This run uses the ASAP7 PDK with modified .lib files. The gates' delay, capacitance and power values were changed, so the results differ from those of the original ASAP7. The other PDK files (.lef, .gds, wire RC) are unchanged.

`src/rtl/lcd_text_driver.sv`:
```
// HD44780 character-LCD controller: ROWS x COLS text buffer written by the CPU,
// power-up wait, init command sequence, then continuous refresh of the panel.
// All panel timing comes from cycle counters; the busy flag is never read.
module lcd_text_driver #(
    parameter int   COLS          = 16,
    parameter int   ROWS          = 2,
    parameter int   T_POWERUP_CYC = 750000,
    parameter int   T_EN_CYC      = 25,
    parameter int   T_CMD_CYC     = 2500,
    parameter int   T_CLR_CYC     = 100000,
    parameter logic BACKLIGHT     = 1'b1,
    localparam int  NCELLS        = ROWS * COLS,
    localparam int  AW            = (NCELLS > 1) ? $clog2(NCELLS) : 1
) (
    input  logic          CLOCK_50,
    input  logic          rst,
    input  logic          wr_en,
    input  logic [AW-1:0] wr_addr,
    input  logic [7:0]    wr_data,
    input  logic          clear,
    output logic          ready,
    output logic          frame_done,
    output logic [7:0]    LCD_DATA,
    output logic          LCD_RS,
    output logic          LCD_RW,
    output logic          LCD_EN,
    output logic          LCD_ON,
    output logic          LCD_BLON
);
    localparam int CW    = $clog2(COLS + 1);
    localparam int RW    = (ROWS > 1) ? $clog2(ROWS) : 1;
    localparam int T_A   = (T_POWERUP_CYC > T_CLR_CYC) ? T_POWERUP_CYC : T_CLR_CYC;
    localparam int T_B   = (T_CMD_CYC > T_EN_CYC) ? T_CMD_CYC : T_EN_CYC;
    localparam int T_AB  = (T_A > T_B) ? T_A : T_B;
    localparam int T_MAX = (T_AB > 2) ? T_AB : 2;
    localparam int TW    = $clog2(T_MAX + 1);

    typedef enum logic [1:0] {
        ST_POWERUP = 2'd0,
        ST_SETUP   = 2'd1,
        ST_STROBE  = 2'd2,
        ST_HOLD    = 2'd3
    } state_t;

    // DDRAM start address of each panel row
    function automatic logic [7:0] row_base(input logic [1:0] r);
        case (r)
            2'd0:    row_base = 8'h00;
            2'd1:    row_base = 8'h40;
            2'd2:    row_base = 8'h14;
            default: row_base = 8'h54;
        endcase
    endfunction

    // 8-bit bus, 2 lines, display on, clear, entry mode increment
    function automatic logic [7:0] init_cmd(input logic [1:0] i);
        case (i)
            2'd0:    init_cmd = 8'h38;
            2'd1:    init_cmd = 8'h0C;
            2'd2:    init_cmd = 8'h01;
            default: init_cmd = 8'h06;
        endcase
    endfunction

    state_t          state_r, state_s;
    logic [TW-1:0]   cnt_r, cnt_s, limit_s;
    logic            cnt_last_s, enter_setup_s, hold_end_s, is_clr_s;
    logic            init_phase_r;
    logic [1:0]      init_idx_r;
    logic [RW-1:0]   row_r;
    logic [CW-1:0]   col_r;
    logic [AW-1:0]   rd_addr_r;
    logic            sel_rs_s, sel_last_s;
    logic [7:0]      sel_data_s;
    logic [7:0]      data_r;
    logic            rs_r, last_r, en_r, en_s, on_r, ready_r, frame_done_r, frame_done_s;
    logic [7:0]      buffer [NCELLS];
    logic [AW-1:0]   sweep_idx_r;
    logic            buf_we_s;
    logic [AW-1:0]   buf_waddr_s;
    logic [7:0]      buf_wdata_s;

    assign is_clr_s = (rs_r == 1'b0) && (data_r == 8'h01);

    // State and phase-timer register
    always_ff @(posedge CLOCK_50 or negedge rst) begin
        if (!rst) begin
            state_r <= ST_POWERUP;
            cnt_r   <= {TW{1'b0}};
        end else begin
            state_r <= state_s;
            cnt_r   <= cnt_s;
        end
    end

    // Next state: each phase lasts a fixed number of cycles, then advances
    always_comb begin
        case (state_r)
            ST_POWERUP: limit_s = TW'(T_POWERUP_CYC);
            ST_SETUP:   limit_s = TW'(2);
            ST_STROBE:  limit_s = TW'(T_EN_CYC);
            ST_HOLD:    limit_s = is_clr_s ? TW'(T_CLR_CYC) : TW'(T_CMD_CYC);
            default:    limit_s = TW'(1);
        endcase
        cnt_last_s = (cnt_r == (limit_s - TW'(1)));
        state_s    = state_r;
        if (cnt_last_s) begin
            cnt_s = {TW{1'b0}};
            case (state_r)
                ST_POWERUP: state_s = ST_SETUP;
                ST_SETUP:   state_s = ST_STROBE;
                ST_STROBE:  state_s = ST_HOLD;
                ST_HOLD:    state_s = ST_SETUP;
                default:    state_s = ST_POWERUP;
            endcase
        end else begin
            cnt_s = cnt_r + TW'(1);
        end
        enter_setup_s = cnt_last_s && ((state_r == ST_POWERUP) || (state_r == ST_HOLD));
        hold_end_s    = cnt_last_s && (state_r == ST_HOLD);
    end

    // Pick the next byte to send from the init table or the refresh position
    always_comb begin
        sel_rs_s   = 1'b0;
        sel_last_s = 1'b0;
        if (init_phase_r) begin
            sel_data_s = init_cmd(init_idx_r);
        end else if (col_r == {CW{1'b0}}) begin
            sel_data_s = 8'h80 | row_base(2'(row_r));
        end else begin
            sel_rs_s   = 1'b1;
            sel_data_s = buffer[rd_addr_r];
            sel_last_s = (col_r == CW'(COLS)) && (row_r == RW'(ROWS - 1));
        end
    end

    // Latch the byte at SETUP entry (held on the bus until HOLD ends) and step the pointer
    always_ff @(posedge CLOCK_50 or negedge rst) begin
        if (!rst) begin
            init_phase_r <= 1'b1;
            init_idx_r   <= 2'd0;
            row_r        <= {RW{1'b0}};
            col_r        <= {CW{1'b0}};
            rd_addr_r    <= {AW{1'b0}};
            data_r       <= 8'h00;
            rs_r         <= 1'b0;
            last_r       <= 1'b0;
        end else if (enter_setup_s) begin
            data_r <= sel_data_s;
            rs_r   <= sel_rs_s;
            last_r <= sel_last_s;
            if (init_phase_r) begin
                if (init_idx_r == 2'd3) begin
                    init_phase_r <= 1'b0;
                    row_r        <= {RW{1'b0}};
                    col_r        <= {CW{1'b0}};
                end else begin
                    init_idx_r <= init_idx_r + 2'd1;
                end
            end else if (col_r == CW'(COLS)) begin
                col_r     <= {CW{1'b0}};
                row_r     <= (row_r == RW'(ROWS - 1)) ? {RW{1'b0}} : row_r + RW'(1);
                rd_addr_r <= sel_last_s ? {AW{1'b0}} : rd_addr_r + AW'(1);
            end else begin
                col_r <= col_r + CW'(1);
                if (col_r != {CW{1'b0}}) begin
                    rd_addr_r <= rd_addr_r + AW'(1);
                end
            end
        end
    end

    // Output decode from the upcoming state
    always_comb begin
        en_s         = (state_s == ST_STROBE);
        frame_done_s = hold_end_s && last_r;
    end

    // Registered panel strobe, power and frame pulse
    always_ff @(posedge CLOCK_50 or negedge rst) begin
        if (!rst) begin
            en_r         <= 1'b0;
            on_r         <= 1'b0;
            frame_done_r <= 1'b0;
        end else begin
            en_r         <= en_s;
            on_r         <= 1'b1;
            frame_done_r <= frame_done_s;
        end
    end

    // Buffer write port: the sweep has priority, then clear blocks writes, then CPU writes
    always_comb begin
        buf_we_s    = 1'b0;
        buf_waddr_s = wr_addr;
        buf_wdata_s = wr_data;
        if (!ready_r) begin
            buf_we_s    = 1'b1;
            buf_waddr_s = sweep_idx_r;
            buf_wdata_s = 8'h20;
        end else if (clear) begin
            buf_we_s = 1'b0;
        end else if (wr_en && ({1'b0, wr_addr} < (AW + 1)'(NCELLS))) begin
            buf_we_s = 1'b1;
        end else begin
            buf_we_s = 1'b0;
        end
    end

    // Text buffer storage
    always_ff @(posedge CLOCK_50) begin
        if (buf_we_s) begin
            buffer[buf_waddr_s] <= buf_wdata_s;
        end
    end

    // Fill sweep: runs after reset and after each accepted clear, one cell per cycle
    always_ff @(posedge CLOCK_50 or negedge rst) begin
        if (!rst) begin
            ready_r     <= 1'b0;
            sweep_idx_r <= {AW{1'b0}};
        end else if (!ready_r) begin
            if (sweep_idx_r == AW'(NCELLS - 1)) begin
                ready_r     <= 1'b1;
                sweep_idx_r <= {AW{1'b0}};
            end else begin
                sweep_idx_r <= sweep_idx_r + AW'(1);
            end
        end else if (clear) begin
            ready_r     <= 1'b0;
            sweep_idx_r <= {AW{1'b0}};
        end
    end

    assign ready      = ready_r;
    assign frame_done = frame_done_r;
    assign LCD_DATA   = data_r;
    assign LCD_RS     = rs_r;
    assign LCD_RW     = 1'b0;
    assign LCD_EN     = en_r;
    assign LCD_ON     = on_r;
    assign LCD_BLON   = BACKLIGHT;
endmodule
```
`config.mk`:
```
export PLATFORM = asap7
export DESIGN_NAME = lcd_text_driver
export DESIGN_NICKNAME = d
export VERILOG_FILES = /design/src/rtl/lcd_text_driver.sv
export SDC_FILE = /design/constraint.sdc
export NUM_CORES = 1
export LEC_CHECK = 0
export BC_NLDM_LIB_FILES = /design/modified/asap7sc7p5t_AO_RVT_FF_nldm_211120.lib /design/modified/asap7sc7p5t_INVBUF_RVT_FF_nldm_220122.lib /design/modified/asap7sc7p5t_OA_RVT_FF_nldm_211120.lib /design/modified/asap7sc7p5t_SIMPLE_RVT_FF_nldm_211120.lib /design/modified/asap7sc7p5t_SEQ_RVT_FF_nldm_220123.lib
export BUFFER_PORTS_ARGS = -buffer_cell BUFx2_ASAP7_75t_R
export CORE_MARGIN = 1
export CORE_UTILIZATION = 57
export CORNER = BC
export CTS_BUF_LIST = BUFx8_ASAP7_75t_R BUFx16f_ASAP7_75t_R
export DETAILED_ROUTE_END_ITERATION = 12
export GPL_ROUTABILITY_DRIVEN = 0
export PLACE_DENSITY_LB_ADDON = 0.2
export SYNTH_ARGS = -nofsm -noshare
export SYNTH_HDL_FRONTEND = slang
export SYNTH_SLANG_ARGS = --single-unit
```
`constraint.sdc`:
```
# times in ps, capacitances in fF
create_clock -name CLOCK_50 -period 230 [get_ports CLOCK_50]
set_clock_uncertainty 20 [all_clocks]
set_input_delay 0 -clock CLOCK_50 [delete_from_list [all_inputs] [get_ports CLOCK_50]]
set_output_delay 0 -clock CLOCK_50 [all_outputs]
set_load 0.5 [all_outputs]
```
`asap7_excerpts/config.mk`:
```
# From asap7/config.mk (excerpt)
# The design's config.mk overrides what is set with ?=.
export DONT_USE_CELLS          = *x1p*_ASAP7* *xp*_ASAP7*
export DONT_USE_CELLS          += SDF* ICG*
export MIN_ROUTING_LAYER       ?= M2
export MIN_CLK_ROUTING_LAYER   ?= M4
export MAX_ROUTING_LAYER       ?= M7
```
`asap7_excerpts/tech.lef`:
```
# From asap7/lef/asap7_tech_1x_201209.lef (excerpt)
LAYER M1
  TYPE ROUTING ;
  DIRECTION VERTICAL ;
  PITCH 0.036 ;
  WIDTH 0.018 ;
END M1
LAYER M2
  TYPE ROUTING ;
  DIRECTION HORIZONTAL ;
  WIDTH 0.018 ;
  PITCH 0.045 0.036 ;
END M2
LAYER M3
  TYPE ROUTING ;
  DIRECTION VERTICAL ;
  PITCH 0.036 ;
  WIDTH 0.018 ;
END M3
LAYER M4
  TYPE ROUTING ;
  DIRECTION HORIZONTAL ;
  PITCH 0.048 ;
  WIDTH 0.024 ;
END M4
LAYER M5
  TYPE ROUTING ;
  DIRECTION VERTICAL ;
  PITCH 0.048 ;
  WIDTH 0.024 ;
END M5
LAYER M6
  TYPE ROUTING ;
  DIRECTION HORIZONTAL ;
  PITCH 0.064 ;
  WIDTH 0.032 ;
END M6
LAYER M7
  TYPE ROUTING ;
  DIRECTION VERTICAL ;
  PITCH 0.064 ;
  WIDTH 0.032 ;
  TYPE ROUTING ;
  DIRECTION VERTICAL ;
END M7
# From asap7/lef/asap7sc7p5t_28_R_1x_220121a.lef (excerpt)
SITE asap7sc7p5t
  CLASS CORE ;
  SIZE 0.054 BY 0.270 ;
END asap7sc7p5t
```
`asap7_excerpts/setRC.tcl`:
```
# From asap7/setRC.tcl (excerpt)
# kohm/um and fF/um, for estimates until the routed wires are extracted.
set_layer_rc -layer M2 -resistance 4.62311E-02 -capacitance 1.84542E-01
set_layer_rc -layer M3 -resistance 3.63251E-02 -capacitance 1.53955E-01
set_layer_rc -layer M4 -resistance 2.03083E-02 -capacitance 1.89434E-01
set_layer_rc -layer M5 -resistance 1.93005E-02 -capacitance 1.71593E-01
set_layer_rc -layer M6 -resistance 1.18619E-02 -capacitance 1.76146E-01
set_layer_rc -layer M7 -resistance 1.25311E-02 -capacitance 1.47030E-01
set_wire_rc -signal -resistance 3.23151E-02 -capacitance 1.73323E-01
set_wire_rc -clock -resistance 5.13971E-02 -capacitance 1.44549E-01
```
`asap7_excerpts/modified/cells.lib`:
```
/* modified .lib (not the original values) */
/* An excerpt, not the whole library; the values are the modified ones that the flow read. Cells:
   for some kinds of gate, the type with the most total area after synthesis of the first run. Some
   cells of the worst setup path after synthesis of the first run are included. Delay tables are
   given for some arcs of that path, cut to the rows and columns near its slews and loads. The other
   tables are samples, cut to their first index points. All files have the units and conditions of
   the first. Everything else is left out. */
/* /design/modified/asap7sc7p5t_AO_RVT_FF_nldm_211120.lib (modified) */
library (asap7sc7p5t_AO_RVT_FF_nldm_211120) {
  delay_model : table_lookup;
  capacitive_load_unit (1,ff);
  leakage_power_unit : "1pW";
  time_unit : "1ps";
  voltage_unit : "1V";
  nom_voltage : 0.77;
  lu_table_template (delay_template_7x7_x1) {
    variable_1 : input_net_transition;
    variable_2 : total_output_net_capacitance;
  }
  power_lut_template (power_template_7x7_x1) {
    variable_1 : input_transition_time;
    variable_2 : total_output_net_capacitance;
  }
  cell (AO21x1_ASAP7_75t_R) {
    area : 0.08748;
    leakage_power () {
      value : 41.8277;
    }
    pin (Y) {
      direction : output;
      function : "(A1 * A2) + (B)";
      timing () {
        related_pin : "A1";
        timing_sense : positive_unate;
        timing_type : combinational;
        cell_rise (delay_template_7x7_x1) {
          index_1 ("5, 10");
          index_2 ("0.72, 1.44");
          values ( \
            "7.87552, 9.32838", \
            "8.43629, 9.89152" \
          );
        }
      }
      internal_power () {
        related_pin : "B";
        when : "(!A1 * !A2)";
        rise_power (power_template_7x7_x1) {
          index_1 ("5, 10");
          index_2 ("0.72, 1.44");
          values ( \
            "0.0859485, 0.0899919", \
            "0.0818216, 0.0851488" \
          );
        }
      }
    }
    pin (A1) {
      direction : input;
      capacitance : 0.533207;
    }
    pin (A2) {
      direction : input;
      capacitance : 0.545389;
    }
    pin (B) {
      direction : input;
      capacitance : 0.545638;
    }
  }
}
/* /design/modified/asap7sc7p5t_INVBUF_RVT_FF_nldm_220122.lib (modified) */
library (asap7sc7p5t_INVBUF_RVT_FF_nldm_211120) {
  lu_table_template (delay_template_7x7_x1) {
    variable_1 : input_net_transition;
    variable_2 : total_output_net_capacitance;
  }
  cell (BUFx2_ASAP7_75t_R) {
    area : 0.0729;
    leakage_power () {
      value : 80.0203;
    }
    pin (Y) {
      direction : output;
      function : "A";
    }
    pin (A) {
      direction : input;
      capacitance : 0.525108;
    }
  }
  cell (BUFx6f_ASAP7_75t_R) {
    area : 0.1458;
    pin (Y) {
      direction : output;
      function : "A";
      timing () {
        related_pin : "A";
        timing_sense : positive_unate;
        timing_type : combinational;
        cell_fall (delay_template_7x7_x1) {
          index_1 ("5, 10, 20, 40");
          index_2 ("5.76, 11.52");
          values ( \
            "8.77338, 10.5822", \
            "9.88951, 11.7117", \
            "11.9359, 13.7247", \
            "14.9094, 16.7812" \
          );
        }
      }
    }
    pin (A) {
      direction : input;
      capacitance : 1.21318;
    }
  }
  cell (INVx1_ASAP7_75t_R) {
    area : 0.04374;
    leakage_power () {
      value : 18.5912;
    }
    pin (Y) {
      direction : output;
      function : "!A";
      timing () {
        related_pin : "A";
        timing_sense : negative_unate;
        timing_type : combinational;
        cell_rise (delay_template_7x7_x1) {
          index_1 ("5, 10");
          index_2 ("0.72, 1.44");
          values ( \
            "4.22141, 5.82654", \
            "5.42272, 7.19338" \
          );
        }
      }
    }
    pin (A) {
      direction : input;
      capacitance : 0.861482;
    }
  }
}
/* /design/modified/asap7sc7p5t_OA_RVT_FF_nldm_211120.lib (modified) */
library (asap7sc7p5t_OA_RVT_FF_nldm_211120) {
  lu_table_template (delay_template_7x7_x1) {
    variable_1 : input_net_transition;
    variable_2 : total_output_net_capacitance;
  }
  cell (OA211x2_ASAP7_75t_R) {
    area : 0.11664;
    leakage_power () {
      value : 97.7843;
    }
    pin (Y) {
      direction : output;
      function : "(A1 * B * C) + (A2 * B * C)";
    }
    pin (A1) {
      direction : input;
      capacitance : 0.681869;
    }
    pin (A2) {
      direction : input;
      capacitance : 0.718728;
    }
    pin (B) {
      direction : input;
      capacitance : 0.550641;
    }
    pin (C) {
      direction : input;
      capacitance : 0.563549;
    }
  }
  cell (OAI21x1_ASAP7_75t_R) {
    area : 0.11664;
    pin (Y) {
      direction : output;
      function : "(!A1 * !A2) + (!B)";
      timing () {
        related_pin : "A2";
        timing_sense : negative_unate;
        timing_type : combinational;
        cell_rise (delay_template_7x7_x1) {
          index_1 ("10, 20, 40");
          index_2 ("0.72, 1.44");
          values ( \
            "9.7646, 11.8787", \
            "11.7908, 14.2056", \
            "14.7293, 17.6781" \
          );
        }
      }
    }
    pin (A1) {
      direction : input;
      capacitance : 1.5614;
    }
    pin (A2) {
      direction : input;
      capacitance : 1.35944;
    }
    pin (B) {
      direction : input;
      capacitance : 1.7374;
    }
  }
}
/* /design/modified/asap7sc7p5t_SIMPLE_RVT_FF_nldm_211120.lib (modified) */
library (asap7sc7p5t_SIMPLE_RVT_FF_nldm_250407) {
  lu_table_template (delay_template_7x7) {
    variable_1 : input_net_transition;
    variable_2 : total_output_net_capacitance;
  }
  power_lut_template (power_template_7x7) {
    variable_1 : input_transition_time;
    variable_2 : total_output_net_capacitance;
  }
  cell (AND2x2_ASAP7_75t_R) {
    area : 0.08748;
    cell_leakage_power : 78.595;
    leakage_power () {
      value : 78.595;
    }
    pin (Y) {
      direction : output;
      function : "(A * B)";
    }
    pin (A) {
      direction : input;
      capacitance : 0.639046;
    }
    pin (B) {
      direction : input;
      capacitance : 0.652022;
    }
  }
  cell (AND3x2_ASAP7_75t_R) {
    area : 0.10206;
    pin (Y) {
      direction : output;
      function : "(A * B * C)";
      timing () {
        related_pin : "C";
        timing_sense : positive_unate;
        timing_type : combinational;
        cell_rise (delay_template_7x7) {
          index_1 ("10, 20");
          index_2 ("1.44, 2.88, 5.76");
          values ( \
            "18.323, 20.8113, 24.9438", \
            "19.409, 21.8986, 26.0239" \
          );
        }
      }
    }
    pin (A) {
      direction : input;
      capacitance : 0.739162;
    }
    pin (B) {
      direction : input;
      capacitance : 0.691939;
    }
    pin (C) {
      direction : input;
      capacitance : 0.729435;
    }
  }
  cell (NAND2x1_ASAP7_75t_R) {
    area : 0.08748;
    cell_leakage_power : 44.5439;
    leakage_power () {
      value : 44.5439;
    }
    pin (Y) {
      direction : output;
      function : "(!A) + (!B)";
      timing () {
        related_pin : "A";
        timing_sense : negative_unate;
        timing_type : combinational;
        cell_rise (delay_template_7x7) {
          index_1 ("5, 10, 20");
          index_2 ("0.72, 1.44");
          values ( \
            "7.21209, 9.0742", \
            "8.7364, 10.6096", \
            "11.4337, 13.6625" \
          );
        }
      }
    }
    pin (A) {
      direction : input;
      capacitance : 0.949502;
    }
    pin (B) {
      direction : input;
      capacitance : 0.950884;
    }
  }
  cell (NOR2x1_ASAP7_75t_R) {
    area : 0.08748;
    cell_leakage_power : 21.5603;
    leakage_power () {
      value : 21.5603;
    }
    pin (Y) {
      direction : output;
      function : "(!A * !B)";
      timing () {
        related_pin : "A";
        timing_sense : negative_unate;
        timing_type : combinational;
        cell_rise (delay_template_7x7) {
          index_1 ("5, 10");
          index_2 ("0.72, 1.44, 2.88");
          values ( \
            "7.48223, 9.5654, 13.6398", \
            "8.8262, 10.9759, 15.0707" \
          );
        }
      }
      internal_power () {
        related_pin : "B";
        rise_power (power_template_7x7) {
          index_1 ("5, 10, 20");
          index_2 ("0.72, 1.44");
          values ( \
            "0.477877, 0.488921", \
            "0.465598, 0.474757", \
            "0.463429, 0.468076" \
          );
        }
      }
    }
    pin (A) {
      direction : input;
      capacitance : 1.12212;
    }
    pin (B) {
      direction : input;
      capacitance : 1.13732;
    }
  }
  cell (OR3x1_ASAP7_75t_R) {
    area : 0.08748;
    cell_leakage_power : 39.3156;
    leakage_power () {
      value : 39.3156;
    }
    pin (Y) {
      direction : output;
      function : "(A) + (B) + (C)";
    }
    pin (A) {
      direction : input;
      capacitance : 0.673306;
    }
    pin (B) {
      direction : input;
      capacitance : 0.631583;
    }
    pin (C) {
      direction : input;
      capacitance : 0.665656;
    }
  }
  cell (OR4x1_ASAP7_75t_R) {
    area : 0.10206;
    pin (Y) {
      direction : output;
      function : "(A) + (B) + (C) + (D)";
      timing () {
        related_pin : "D";
        timing_sense : positive_unate;
        timing_type : combinational;
        cell_fall (delay_template_7x7) {
          index_1 ("20, 40, 80");
          index_2 ("0.72, 1.44");
          values ( \
            "23.8896, 26.3694", \
            "25.9335, 28.4659", \
            "28.8628, 31.4625" \
          );
        }
      }
    }
    pin (A) {
      direction : input;
      capacitance : 0.676638;
    }
    pin (B) {
      direction : input;
      capacitance : 0.632054;
    }
    pin (C) {
      direction : input;
      capacitance : 0.630704;
    }
    pin (D) {
      direction : input;
      capacitance : 0.649356;
    }
  }
  cell (TIEHIx1_ASAP7_75t_R) {
    area : 0.04374;
    cell_leakage_power : 0.605392;
    leakage_power () {
      value : 0.605392;
    }
    pin (H) {
      direction : output;
      function : "1";
    }
  }
  cell (XOR2x2_ASAP7_75t_R) {
    area : 0.16038;
    cell_leakage_power : 85.1688;
    leakage_power () {
      value : 85.1688;
    }
    pin (Y) {
      direction : output;
      function : "(A * !B) + (!A * B)";
      timing () {
        related_pin : "A";
        timing_sense : non_unate;
        timing_type : combinational;
        cell_rise (delay_template_7x7) {
          index_1 ("5, 10, 20");
          index_2 ("1.44, 2.88, 5.76");
          values ( \
            "15.2561, 16.9635, 19.87", \
            "16.2252, 17.9353, 20.8413", \
            "17.9106, 19.6221, 22.5299" \
          );
        }
      }
    }
    pin (A) {
      direction : input;
      capacitance : 1.04562;
    }
    pin (B) {
      direction : input;
      capacitance : 1.13583;
    }
  }
}
/* /design/modified/asap7sc7p5t_SEQ_RVT_FF_nldm_220123.lib (modified) */
library (asap7sc7p5t_SEQ_RVT_FF_nldm_220123) {
  lu_table_template (delay_template_7x7) {
    variable_1 : input_net_transition;
    variable_2 : total_output_net_capacitance;
  }
  power_lut_template (passive_power_template_7x1) {
    variable_1 : input_transition_time;
  }
  cell (DFFASRHQNx1_ASAP7_75t_R) {
    area : 0.37908;
    pin (QN) {
      direction : output;
      function : "IQN";
      timing () {
        related_pin : "CLK";
        timing_sense : non_unate;
        timing_type : rising_edge;
        cell_fall (delay_template_7x7) {
          index_1 ("5, 10");
          index_2 ("0.72, 1.44");
          values ( \
            "32.1397, 35.5878", \
            "33.488, 36.9406" \
          );
        }
      }
    }
    pin (CLK) {
      direction : input;
      capacitance : 0.598751;
    }
    pin (D) {
      direction : input;
      capacitance : 0.741881;
    }
    pin (RESETN) {
      direction : input;
      capacitance : 0.955462;
    }
    pin (SETN) {
      direction : input;
      capacitance : 1.38571;
    }
    ff (IQN,IQNN) {
      clear : "!SETN";
      clocked_on : "CLK";
      next_state : "!D";
      preset : "!RESETN";
    }
  }
  cell (DFFHQNx1_ASAP7_75t_R) {
    area : 0.2916;
    leakage_power () {
      value : 88.9118;
    }
    pin (QN) {
      direction : output;
      function : "IQN";
    }
    pin (CLK) {
      direction : input;
      capacitance : 0.621192;
      internal_power () {
        when : "(!D * !QN)";
        fall_power (passive_power_template_7x1) {
          index_1 ("5, 10, 20");
          values ( \
            "0.656944, 0.651641, 0.646922" \
          );
        }
      }
    }
    pin (D) {
      direction : input;
      capacitance : 0.739406;
    }
    ff (IQN,IQNN) {
      clocked_on : "CLK";
      next_state : "!D";
    }
  }
}
```
Results with the modified .lib:
The excerpt's cells in the synthesized netlist of the first run --
Instances and area:
- DFFHQNx1 | count 256, area 74.650 um^2
- AO21x1 | count 291, area 25.457 um^2
- DFFASRHQNx1 | count 55, area 20.849 um^2
- NOR2x1 | count 238, area 20.820 um^2
- NAND2x1 | count 148, area 12.947 um^2
- OA211x2 | count 96, area 11.197 um^2
- BUFx2 | count 120, area 8.748 um^2
- AND2x2 | count 94, area 8.223 um^2
- INVx1 | count 132, area 5.774 um^2
- OR3x1 | count 38, area 3.324 um^2
- OAI21x1 | count 16, area 1.866 um^2
- OR4x1 | count 10, area 1.021 um^2
- XOR2x2 | count 6, area 0.962 um^2
- BUFx6f | count 3, area 0.437 um^2
- AND3x2 | count 1, area 0.102 um^2
- TIEHIx1 | count 1, area 0.044 um^2
- other types (25) | count 223, area 24.801 um^2
- all cells | count 1728, area 221.222 um^2

Worst setup path after synthesis of the first run, arc by arc --
Ideal clock, no wire load.
Launch: kind flip-flop to flip-flop, launch clock arrival 0.0 ps
Arc by arc:
- DFFASRHQNx1 | pins CLK->QN, edge in and out rise->fall, slew at the input 0.0 ps, output load 1.21 fF, arc delay 33.1 ps, output arrival 33.1 ps
- BUFx6f | pins A->Y, edge in and out fall->fall, slew at the input 15.4 ps, output load 6.75 fF, arc delay 11.3 ps, output arrival 44.4 ps
- OR5x1 | pins E->Y, edge in and out fall->fall, slew at the input 6.2 ps, output load 4.48 fF, arc delay 38.5 ps, output arrival 82.9 ps
- OR4x1 | pins D->Y, edge in and out fall->fall, slew at the input 26.1 ps, output load 1.21 fF, arc delay 26.2 ps, output arrival 109.2 ps
- BUFx6f | pins A->Y, edge in and out fall->fall, slew at the input 11.0 ps, output load 6.01 fF, arc delay 10.2 ps, output arrival 119.3 ps
- OR3x2 | pins B->Y, edge in and out fall->fall, slew at the input 5.7 ps, output load 4.96 fF, arc delay 26.1 ps, output arrival 145.5 ps
- OR3x2 | pins C->Y, edge in and out fall->fall, slew at the input 16.6 ps, output load 3.67 fF, arc delay 26.4 ps, output arrival 171.8 ps
- OR3x2 | pins C->Y, edge in and out fall->fall, slew at the input 13.8 ps, output load 3.83 fF, arc delay 26.2 ps, output arrival 198.0 ps
- OAI21x1 | pins A2->Y, edge in and out fall->rise, slew at the input 14.2 ps, output load 0.73 fF, arc delay 10.7 ps, output arrival 208.6 ps
- AND3x2 | pins C->Y, edge in and out rise->rise, slew at the input 17.6 ps, output load 0.74 fF, arc delay 17.9 ps, output arrival 226.6 ps
At the end point: arrival 226.6 ps, data required time 197.1 ps, setup slack -29.5 ps

Results with the modified .lib:
==> results of run 1 <==
==> routing by layer <==
metal,wire [um],up-vias
M4,556,86
M1,-,6233
M5,78,0
M7,0,-
M2,1800,8774
M3,2450,956
M6,0,0
==> worst paths after layout <==
| path | from | end | slack (ps) |
|---|---|---|---|
| max in group asynchronous | rst | init_phase_r$_DFFE_PN1P_ | 134 |
| max reg2reg | rd_addr_r[0]$_DFFE_PN0P_ | LCD_DATA[4]$_DFFE_PN0P_ | -5 |
| min | wr_data[0] | buffer[8][0]$_DFFE_PP_ | 1 |
| min reg2reg | state_r[0]$_DFF_PN0_ | state_r[0]$_DFF_PN0_ | 20 |
| min in group asynchronous | rst | cnt_r[9]$_DFF_PN0_ | 7 |
| max | rd_addr_r[0]$_DFFE_PN0P_ | LCD_DATA[4]$_DFFE_PN0P_ | -5 |
==> power by group <==
part / internal (mW) / switching, mW / leakage, nW / total, mW
Sequential: 3.07 / 0.602 / 26.9 / 3.67
Combinational: 1.34 / 1.36 / 83.4 / 2.70
Clock: 1.11 / 0.860 / 9.69 / 1.97
==> registers in the layout (all words and copies together), names as in the netlist <==
register      count
buffer          256
cnt_r            20
LCD_DATA          8
col_r             5
rd_addr_r         5
sweep_idx_r       5
init_idx_r        2
state_r           2
LCD_EN            1
LCD_ON            1
LCD_RS            1
frame_done        1
init_phase_r      1
last_r            1
ready             1
row_r             1
==> Yosys cell counts (4+ instances only) <==
cell	n	share of area (%)
OR2x2	28	1.1
OR4x1	10	0.46
AND4x1	17	0.78
AO22x1	8	0.47
AO32x1	4	0.21
INVx1	132	2.6
NAND2x1	148	5.9
OR5x1	5	0.26
OR3x1	38	1.5
OAI21x1	16	0.84
XNOR2x2	4	0.29
AO221x1	11	0.72
AND2x2	94	3.7
OA211x2	96	5.1
NOR2x1	238	9.4
OA21x2	51	2.4
XOR2x2	6	0.43
AND5x1	6	0.32
AOI21x1	13	0.69
AO21x1	291	12
DFFHQNx1	256	34
DFFASRHQNx1	55	9.4
AND3x1	43	1.7
BUFx2	120	4.0
OA33x2	12	0.79
==> layout by cell type (no fill, tap or decap), drive strengths merged, types with 5 or more instances in the layout <==
master and instances:
OR5 5, OAI21 16, AO221 11, DFFASRHQN 55, OA21 51, AO21 291
OR4 10, AND2 94, BUF 320, XOR2 6, AOI21 13, NAND2 148
NOR2 238, OA33 12, DFFHQN 256, OR3 41, TIEHI 57, AND3 44
INV 141, OR2 28, AND5 6, AND4 17, AO22 8, OA211 96
==> worst reg2reg max path, stage by stage (launching register included) <==
cell and delay (ps):
DFFASRHQNx1 36, BUFx10 12, BUFx3 19, BUFx16f 15, NAND2x1 7, OA211x2 31, OA33x2 38, AND4x1 15
OR3x1 19, OA21x2 19
==> cell type report <==
type                            instances  area [um2]
Fill cell                            1946         127
Timing Repair Buffer                  252        23.2
Clock inverter                          9       0.525
Inverter                              132        5.79
Clock buffer                           68        11.9
Sequential cell                       311        95.5
Multi-Input combinational cell       1159         111
Tie cell                               58        2.54
Tap cell                              144        4.20
==> kinds of logic after synthesis <==
logic type      after synthesis
xor+xnor                     10
other cells                   2
compound gates              515
simple gates                634
flops                       311
buf+inv                     256
==> what timing repair did <==
action / 4_1_cts / 5_1_grt
pin swaps: 0 / 21
endpoints found under the hold margin: 317 / 3
endpoints found under the setup margin: 16 / 26
gates resized for setup: 0 / 14
hold buffers: 74 / 1
setup buffers: 3 / 17
gates cloned: 0 / 4
==> summary.md, run 1 <==
| Metric | Value |
|---|---|
| Compound-Gate Fraction of Synth Area | about a quarter |
| Cell Chain, Critical Path | BUFx10 > BUFx3 > BUFx16f > NAND2x1 > OA211x2 > OA33x2 > AND4x1 > OR3x1 > OA21x2 |
| Global-route wire length before repair | 7440 um |
| Failing checks | negative setup slack |
| Largest net degree at the start of global routing | 47 |
| Max Root-Sink Buffers | 3 |
| Combinational family with the most area after synthesis | simple AND/OR/NAND/NOR gates |
| DP HPWL | between 3000 and 4000 um |
| Fmax achieved | between 4000 and 5000 MHz |
| DIE WIDTH | approximately 22 um |
| Clk slew on worst S/H paths | roughly 8.3 ps |
| First-pass DRT Iterations | 5 |
| Final Worst Setup Slack | -4.52 ps |
| FF-to-FF path depth | 9 |
| Final hold violation count | 0 |
| Max-slew headroom | between 70% and 80% |
| Layout Utilization | approximately two thirds |
| CP Max Fanout | 11 |
| Yosys warning count | 1 |
| Async set-reset flop share out of synthesis | around 18% |
| CTS sink count | 311 |
| Gr busiest metal | M2 |
| Ys flop type | DFFHQNx1 |
| HP Class | in2reg |
| Max stage delay cell, worst path | OA33x2 |
| Design Power | between 8 and 9 mW |
| Vias/cell | around 7.5 |
| Crit path max-delay family | compound AO/OA/AOI/OAI gates |
| Area grow syn2layout | 15.3% |
| Max cap viols | 0 |
| Wirelength per Cell | between 2 and 2.5 um |
| Post-Layout Cell Count | 2,133 |
| Mapped Avg Cell Area | between 0.1 and 0.15 um2 |
| Final antenna-violating net count | 0 |
| Yosys cell types | between 40 and 50 |
| Leak pwr | ~120 nW |
| Setup Viol. Count Final | 9 |
| Period minus WS final | between 200 and 250 ps |
| WP data required | approximately 250 ps |
| GR Util M3 | 25.5% |
| Cell Pwr Density | between 30,000 and 40,000 nW/um2 |
| Initial Util | between 50% and 60% |
| Hold path cells | 5 |
| Setup CP Type | reg2reg |
| Actual slew at the worst max-slew pin | around 90 ps |
| Tot GR Track Use | 12.2% |
| Unrepaired setup endpoints after global routing | yes |
| WHS | 1.44 ps |
| CORE AREA | 382 um2 |
| Setup WS pre-CTS | -0.706 ps |
| Max-slew violations | 0 |
| CTS H-Tree Depth | 2 |
| Buf+Inv Stages, Crit Path | 3 |
| Initial drt markers | 391 |
| GR Overflow Total | 0 |
| Total number of vias | 16,000 |
| Nets | 1,974 |
| Root Driver | BUFx8 |
| Synthesized flop and latch total | roughly 310 |
| Data arrival, critical path | about 250 ps |
| Clk Latency, worst-skew pair | approximately 42 ps |
| Placement Cell Area | about 230 um2 |
| Fin area | 255 um2 |
| Worst setup SP type | flip-flop |
| Xor/xnor share of the synthesized area | 0.725% |
| Inst Count DP | a little under 2,000 |
| IO Count | 32 |
| Total CTS buffers | 43 |
| M4 usage | 3.21% |
| Die Ht | about 22 um |
| VDD IR max | around 8900 uV |
| CP endpoint kind | flip-flop |
| Synth Cell Area | about 220 um2 |
| Outcome | finished with violations |
| CP Depth | 9 |
| Post-Synthesis Cells | about 1,700 |
| DRT Wirelength | ~5000 um |
| Setup TNS | -13.6 ps |
| Post-synthesis adder-cell area fraction | 0% |
| Share of cells above drive strength 1 | 32.1% |
| Critical path's largest stage delay | between 30 and 40 ps |
| Vias in the first global route | around 14,000 |
| Die Footprint | around 470 um2 |
| Post-synthesis sequential area ratio | a little over two fifths |
| Row count | between 70 and 80 |
| Global routing usage on M2 | 28.2% |
| Simple-Gate Fraction of Synth Area | ~26% |
| Tcrit/Tclk final | 102% |
| IO Port Bufs | 29 |
| Remaining DRCs | 0 |
| # diodes | 0 |
| CTS tree | built |
Power figures use the tool's default switching activity.
==> inputs of run 2 (changes only) <==
Settings changed: CORE_UTILIZATION 57 to 60, MAX_ROUTING_LAYER from default to M5, PLACE_DENSITY from default to 0.79, PLACE_DENSITY_LB_ADDON 0.2 to default.
Clock period 230 ps to 270 ps, I/O delays scaled along.
Results with the modified .lib:
==> run 2 against run 1 <==
- the flow now finishes without violations
- critical path depth fell by 1
- die area shrank 4.5%
- fmax is 8.2% lower
- first-iteration DRC count shrank 12%
- worst setup slack improved by 19 ps
==> summary.md, run 2 (synthesis gave the netlist of run 1 again) <==
| Metric | Value |
|---|---|
| Outcome | finished, final reports clean |
| Fmax achieved | between 3000 and 4000 MHz |
| Worst setup SP type | flip-flop |
| DRT M2 WL | around 1700 um |
| Leak pwr | a little over 100 nW |
| WL M3 | between 2000 and 2500 um |
| Data arrival, critical path | around 260 ps |
| Reg area | roughly 95 um2 |
| HP Class | in2reg |
| R2R Path End | cnt_r[7]$_DFF_PN0_ |
| Buf+Inv Stages, Crit Path | 1 |
| CTS sink count | just over 300 |
| IO Count | 32 |
| Total CTS buffers | 42 |
| Total number of vias | roughly 15,000 |
| DRT Wirelength | 4640 um |
| Largest reg by FF count | buffer |
| Hold path cells | 6 |
| Final antenna-violating net count | 0 |
| Max cap viols | 0 |
| Initial drt markers | approximately 340 |
| CTS H-Tree Depth | 2 |
| WP data required | approximately 280 ps |
| Crit path max-delay family | simple AND/OR/NAND/NOR gates |
| DP HPWL | around 3100 um |
| Max reg flops | approximately 260 |
| Vias/cell | between 7 and 8 |
| Die Ht | around 21 um |
| Largest net degree at the start of global routing | 33 |
| Unrepaired setup endpoints after global routing | no |
| Clk Latency, worst-skew pair | slightly above 40 ps |
| Area grow syn2layout | 8.73% |
| Period minus WS final | about 260 ps |
| Final hold violation count | 0 |
| CORE AREA | between 300 and 400 um2 |
| Setup TNS | 0 ps |
| CP endpoint kind | flip-flop |
| Leading cell type in the layout, fill and taps excluded | AO21x1 |
| Nets | 1,860 |
| Row count | 70 |
| VDD IR max | approximately 8000 uV |
| Wirelength per Cell | between 2 and 2.5 um |
| # diodes | 0 |
| Tcrit/Tclk final | between 90% and 100% |
| Die Footprint | roughly 450 um2 |
| Clk slew on worst S/H paths | roughly 8.4 ps |
| Worst hold path startpoint | wr_addr[3] |
| Root Driver | BUFx8 |
| Cell Pwr Density | 28,500 nW/um2 |
| Reg2reg setup slack | approximately 14 ps |
| Design Power | between 6 and 7 mW |
| CP Max Fanout | 12 |
| Multi-input gate area | ~110 um2 |
| Hold Path Sink | buffer[14][3]$_DFFE_PP_ |
| Global-route wire length before repair | 7240 um |
| Initial Util | between 60% and 70% |
| Max-slew headroom | slightly below 70% |
| Max stage delay cell, worst path | DFFASRHQNx1 |
| IO Port Bufs | 29 |
| Share of cells above drive strength 1 | between 20% and 30% |
| M4 WL post-DR | between 400 and 500 um |
| Cell Chain, Critical Path | NAND2x1 > OR5x1 > OA21x2 > OR2x2 > AND3x1 > NAND2x1 > BUFx3 > AND3x1 |
| Fillers | approximately 1,800 |
| Vias in the first global route | around 14,000 |
| Remaining DRCs | 0 |
| Reg2reg start | LCD_DATA[7]$_DFFE_PN0P_ |
| FF-to-FF path depth | 8 |
| First-pass DRT Iterations | 6 |
| Most frequent cells in the layout | AO21x1, DFFHQNx1, NOR2x1, NAND2x1, INVx1 |
| CTS tree | built |
| Setup Viol. Count Final | 0 |
| Setup CP Type | reg2reg |
| Max-slew violations | 0 |
| Critical path's largest stage delay | ~45 ps |
| GR Overflow Total | 0 |
| Max Root-Sink Buffers | 3 |
| DIE WIDTH | about 21 um |
| Actual slew at the worst max-slew pin | a little under 100 ps |
| Tot GR Track Use | between 10% and 20% |
run 2: cell count changes in the layout (fill, tap and decap cells not counted), moves of 3 or more:
cell	previous run	this run
BUFx2	104	91
BUFx3	118	40
BUFx6f	22	8
BUFx8	68	58
INVx1	134	143
INVx2	5	2
NAND2x1	143	148
NAND2x2	5	0
run 2: cell type report:
type,count,share of cell area (%)
well taps,140,1.70
clock buffers,58,4.22
tie cells,58,1.05
repair buffers,139,4.70
clock inverters,13,0.249
flip-flops and latches,311,39.7
inverters,132,2.40
multi-input cells,1159,46.0
run 2: power breakdown:
group / leakage [nW] / internal, mW / total (mW) / switching (mW)
Combinational: 65.5 / 1.07 / 2.22 / 1.15
Clock: 8.26 / 0.811 / 1.52 / 0.704
Sequential: 26.9 / 2.61 / 3.12 / 0.510
Total: 101 / 4.49 / 6.85 / 2.36
run 2: worst min-delay path: cells and delay by family:
kind,cells,cell delay (ps)
buffers and inverters,2,15
and+or+nand+nor,2,35
AOI/OAI and AO/OA,2,23
run 2: metal layers:
metal / vias up / share of wire, % / track usage, %
M7: - / 0 / -
M6: 0 / 0 / -
M5: 0 / 1.7 / 1.96
M4: 77 / 11 / 2.61
M3: 919 / 51 / 26.2
M2: 8417 / 37 / 28.9
M1: 6001 / - / -
run 2: per-stage QoR:
step | utilization [%] | setup WS, ps | std cells | hold slack [ps] | area [um2]
3_5_place_dp | 62.2 | 21.0 | 1877 | -13.3 | 225
4_1_cts | 66.4 | 17.2 | 2010 | 0.0823 | 241
3_3_place_gp | 62.2 | 22.5 | 1877 | -13.4 | 225
5_1_grt | 66.4 | 9.77 | 2010 | 4.37 | 241
6_report | 66.4 | 14.5 | 2010 | 3.54 | 241
2_1_floorplan | - | 10.5 | 1784 | -42.7 | 224
run 2: worst max-delay path by stage:
stage | slack (ps) | start | cells past startpoint | end
final | 14 | LCD_DATA[7]$_DFFE_PN0P_ | 8 | cnt_r[7]$_DFF_PN0_
after global routing | 10 | LCD_DATA[7]$_DFFE_PN0P_ | 8 | cnt_r[7]$_DFF_PN0_
after floorplan | 10 | cnt_r[0]$_DFF_PN0_ | 9 | cnt_r[19]$_DFF_PN0_
after detailed placement | 21 | LCD_DATA[7]$_DFFE_PN0P_ | 8 | cnt_r[7]$_DFF_PN0_
after CTS | 17 | LCD_DATA[7]$_DFFE_PN0P_ | 8 | cnt_r[7]$_DFF_PN0_
after global placement | 23 | cnt_r[12]$_DFF_PN0_ | 8 | LCD_DATA[2]$_DFFE_PN0P_
run 2: timing repair:
action                    4_1_cts  5_1_grt
gates resized for setup         0        0
hold endpoints to repair      317        0
hold buffers                   62        0
setup buffers                   0        0
==> inputs of run 3 (changes only) <==
Settings changed: RECOVER_POWER from default to 25.
Results with the modified .lib:
==> run 3 against run 2 <==
- critical path type unchanged
- final area hardly changed
- sequential power hardly changed
- die area stayed put
- register-to-register slack hardly changed
- critical endpoint unchanged
- worst hold slack hardly changed
- routed wire length stayed put
- largest power group unchanged
==> summary.md, run 3 (synthesis gave the netlist of run 1 again) <==
| Metric | Value |
|---|---|
| Outcome | finished, final reports clean |
| Initial drt markers | 344 |
| DP HPWL | approximately 3000 um |
| CP Max Fanout | 12 |
| VDD IR max | 8040 uV |
| Area grow syn2layout | 8.67% |
| Total number of vias | between 15,000 and 20,000 |
| Initial Util | 61.1% |
| Final Worst Setup Slack | approximately 15 ps |
| IO Count | 32 |
| DIE WIDTH | approximately 21 um |
| Final hold violation count | 0 |
| Total CTS buffers | between 40 and 50 |
| Critical path's largest stage delay | between 40 and 50 ps |
| Reg2reg setup slack | approximately 15 ps |
| Setup CP Type | reg2reg |
| Reg2reg start | LCD_DATA[7]$_DFFE_PN0P_ |
| Die Ht | 21.2 um |
| Largest reg by FF count | buffer |
| Leading cell type in the layout, fill and taps excluded | AO21x1 |
| Most frequent cells in the layout | AO21x1, DFFHQNx1, NOR2x1, NAND2x1, INVx1 |
| Leak pwr | about 100 nW |
| Max cap viols | 0 |
| Fillers | around 1,800 |
| Remaining DRCs | 0 |
| Max-slew headroom | about 69% |
| FF-to-FF path depth | 8 |
| Vias in the first global route | roughly 14,000 |
| Setup Viol. Count Final | 0 |
| Global-route wire length before repair | 7240 um |
| Placement Cell Area | ~230 um2 |
| DRT Wirelength | roughly 4600 um |
| Worst hold path startpoint | wr_addr[3] |
| Reg area | roughly 95 um2 |
| Fmax achieved | about 3900 MHz |
| Fin area | between 200 and 250 um2 |
| Share of cells above drive strength 1 | ~27% |
| Tcrit/Tclk final | between 90% and 100% |
| Max reg flops | about 260 |
| Row count | 70 |
| First-pass DRT Iterations | 6 |
| Final antenna-violating net count | 0 |
| CTS H-Tree Depth | 2 |
| Hold path cells | 6 |
| CORE AREA | approximately 360 um2 |
| Post-CTS resize count | 0 |
| Clk slew on worst S/H paths | between 8 and 9 ps |
| Data arrival, critical path | between 200 and 300 ps |
| Hold Path Sink | buffer[14][3]$_DFFE_PP_ |
| IO Port Bufs | 29 |
| Worst setup SP type | flip-flop |
| R2R Path End | cnt_r[7]$_DFF_PN0_ |
| WP data required | roughly 280 ps |
| Cell Pwr Density | roughly 28,000 nW/um2 |
| Die Footprint | ~450 um2 |
| Unrepaired setup endpoints after global routing | no |
| Tot GR Track Use | around 16% |
| Clk Latency, worst-skew pair | 41 ps |
| Max-slew violations | 0 |
| CTS tree | built |
| CP endpoint kind | flip-flop |
| Root Driver | BUFx8 |
| Wirelength per Cell | between 2 and 2.5 um |
| Vias/cell | 7.67 |
| # diodes | 0 |
| Multi-input gate area | approximately 110 um2 |
| Max Root-Sink Buffers | 3 |
| CTS sink count | ~310 |
| Setup TNS | 0 ps |
| Actual slew at the worst max-slew pin | ~99 ps |
| Setup WS pre-CTS | approximately 21 ps |
| HP Class | in2reg |
| Max stage delay cell, worst path | DFFASRHQNx1 |
| Period minus WS final | 255 ps |
| GR Overflow Total | 0 |
| Cell Chain, Critical Path | NAND2x1 > OR5x1 > OA21x2 > OR2x2 > AND3x1 > NAND2x1 > BUFx3 > AND3x1 |
| Largest net degree at the start of global routing | 33 |
| Nets | 1,860 |
run 3: changes by cell type in the layout (fill, tap and decap cells not counted):
| cell | delta |
|---|---|
| BUFx6f | -1 |
| BUFx2 | +4 |
| BUFx3 | -3 |
run 3: worst max-delay path: cells and delay by family (launching register included):
family | cells | cell delay (ps)
and+or+nand+nor | 6 | 129
DFF | 1 | 45
AOI/OAI and AO/OA | 1 | 26
buffers and inverters | 1 | 16
run 3: how the worst max path moves through the flow:
| stage | start | to | slack (ps) | depth (start not counted) |
|---|---|---|---|---|
| detailed placement | LCD_DATA[7]$_DFFE_PN0P_ | cnt_r[7]$_DFF_PN0_ | 21 | 8 |
| CTS | LCD_DATA[7]$_DFFE_PN0P_ | cnt_r[7]$_DFF_PN0_ | 17 | 8 |
| finish | LCD_DATA[7]$_DFFE_PN0P_ | cnt_r[7]$_DFF_PN0_ | 15 | 8 |
| floorplan | cnt_r[0]$_DFF_PN0_ | cnt_r[19]$_DFF_PN0_ | 10 | 9 |
| global route | LCD_DATA[7]$_DFFE_PN0P_ | cnt_r[7]$_DFF_PN0_ | 10 | 8 |
| global placement | cnt_r[12]$_DFF_PN0_ | LCD_DATA[2]$_DFFE_PN0P_ | 23 | 8 |
run 3: metal layers:
| metal | vias to the layer above | GRT usage [%] | wire length, um |
|---|---|---|---|
| M1 | 6001 | - | - |
| M2 | 8409 | 28.9 | 1700 |
| M3 | 919 | 26.2 | 2360 |
| M4 | 79 | 2.61 | 499 |
| M5 | 0 | 1.96 | 80 |
| M6 | 0 | - | 0 |
| M7 | - | - | 0 |
run 3: cell type report:
type | instances | share of cell area (%)
Clock buffer | 58 | 4.22
Clock inverter | 13 | 0.249
Inverter | 132 | 2.40
Multi-Input combinational cell | 1159 | 46.0
Sequential cell | 311 | 39.7
Tap cell | 140 | 1.70
Tie cell | 58 | 1.06
Timing Repair Buffer | 139 | 4.65
run 3: stage by stage:
stage	util [%]	total power, mW	std cells	hold WS (ps)
3_5_place_dp	62.2	5.30	1877	-13.3
4_1_cts	66.4	6.84	2010	0.0823
5_1_grt	66.4	7.05	2010	4.37
6_report	66.4	6.85	2010	3.51
3_3_place_gp	62.2	5.27	1877	-13.4
2_1_floorplan	-	5.08	1784	-42.7
run 3: what timing repair did:
action | in CTS | in global routing
hold buffers | 62 | 0
setup buffers | 0 | 0
endpoints found under the hold margin | 317 | 0
run 3: where the power goes:
part	switching [mW]	leakage, nW	internal (mW)
Sequential	0.510	26.9	2.61
Clock	0.704	8.26	0.811
Combinational	1.15	65.3	1.07
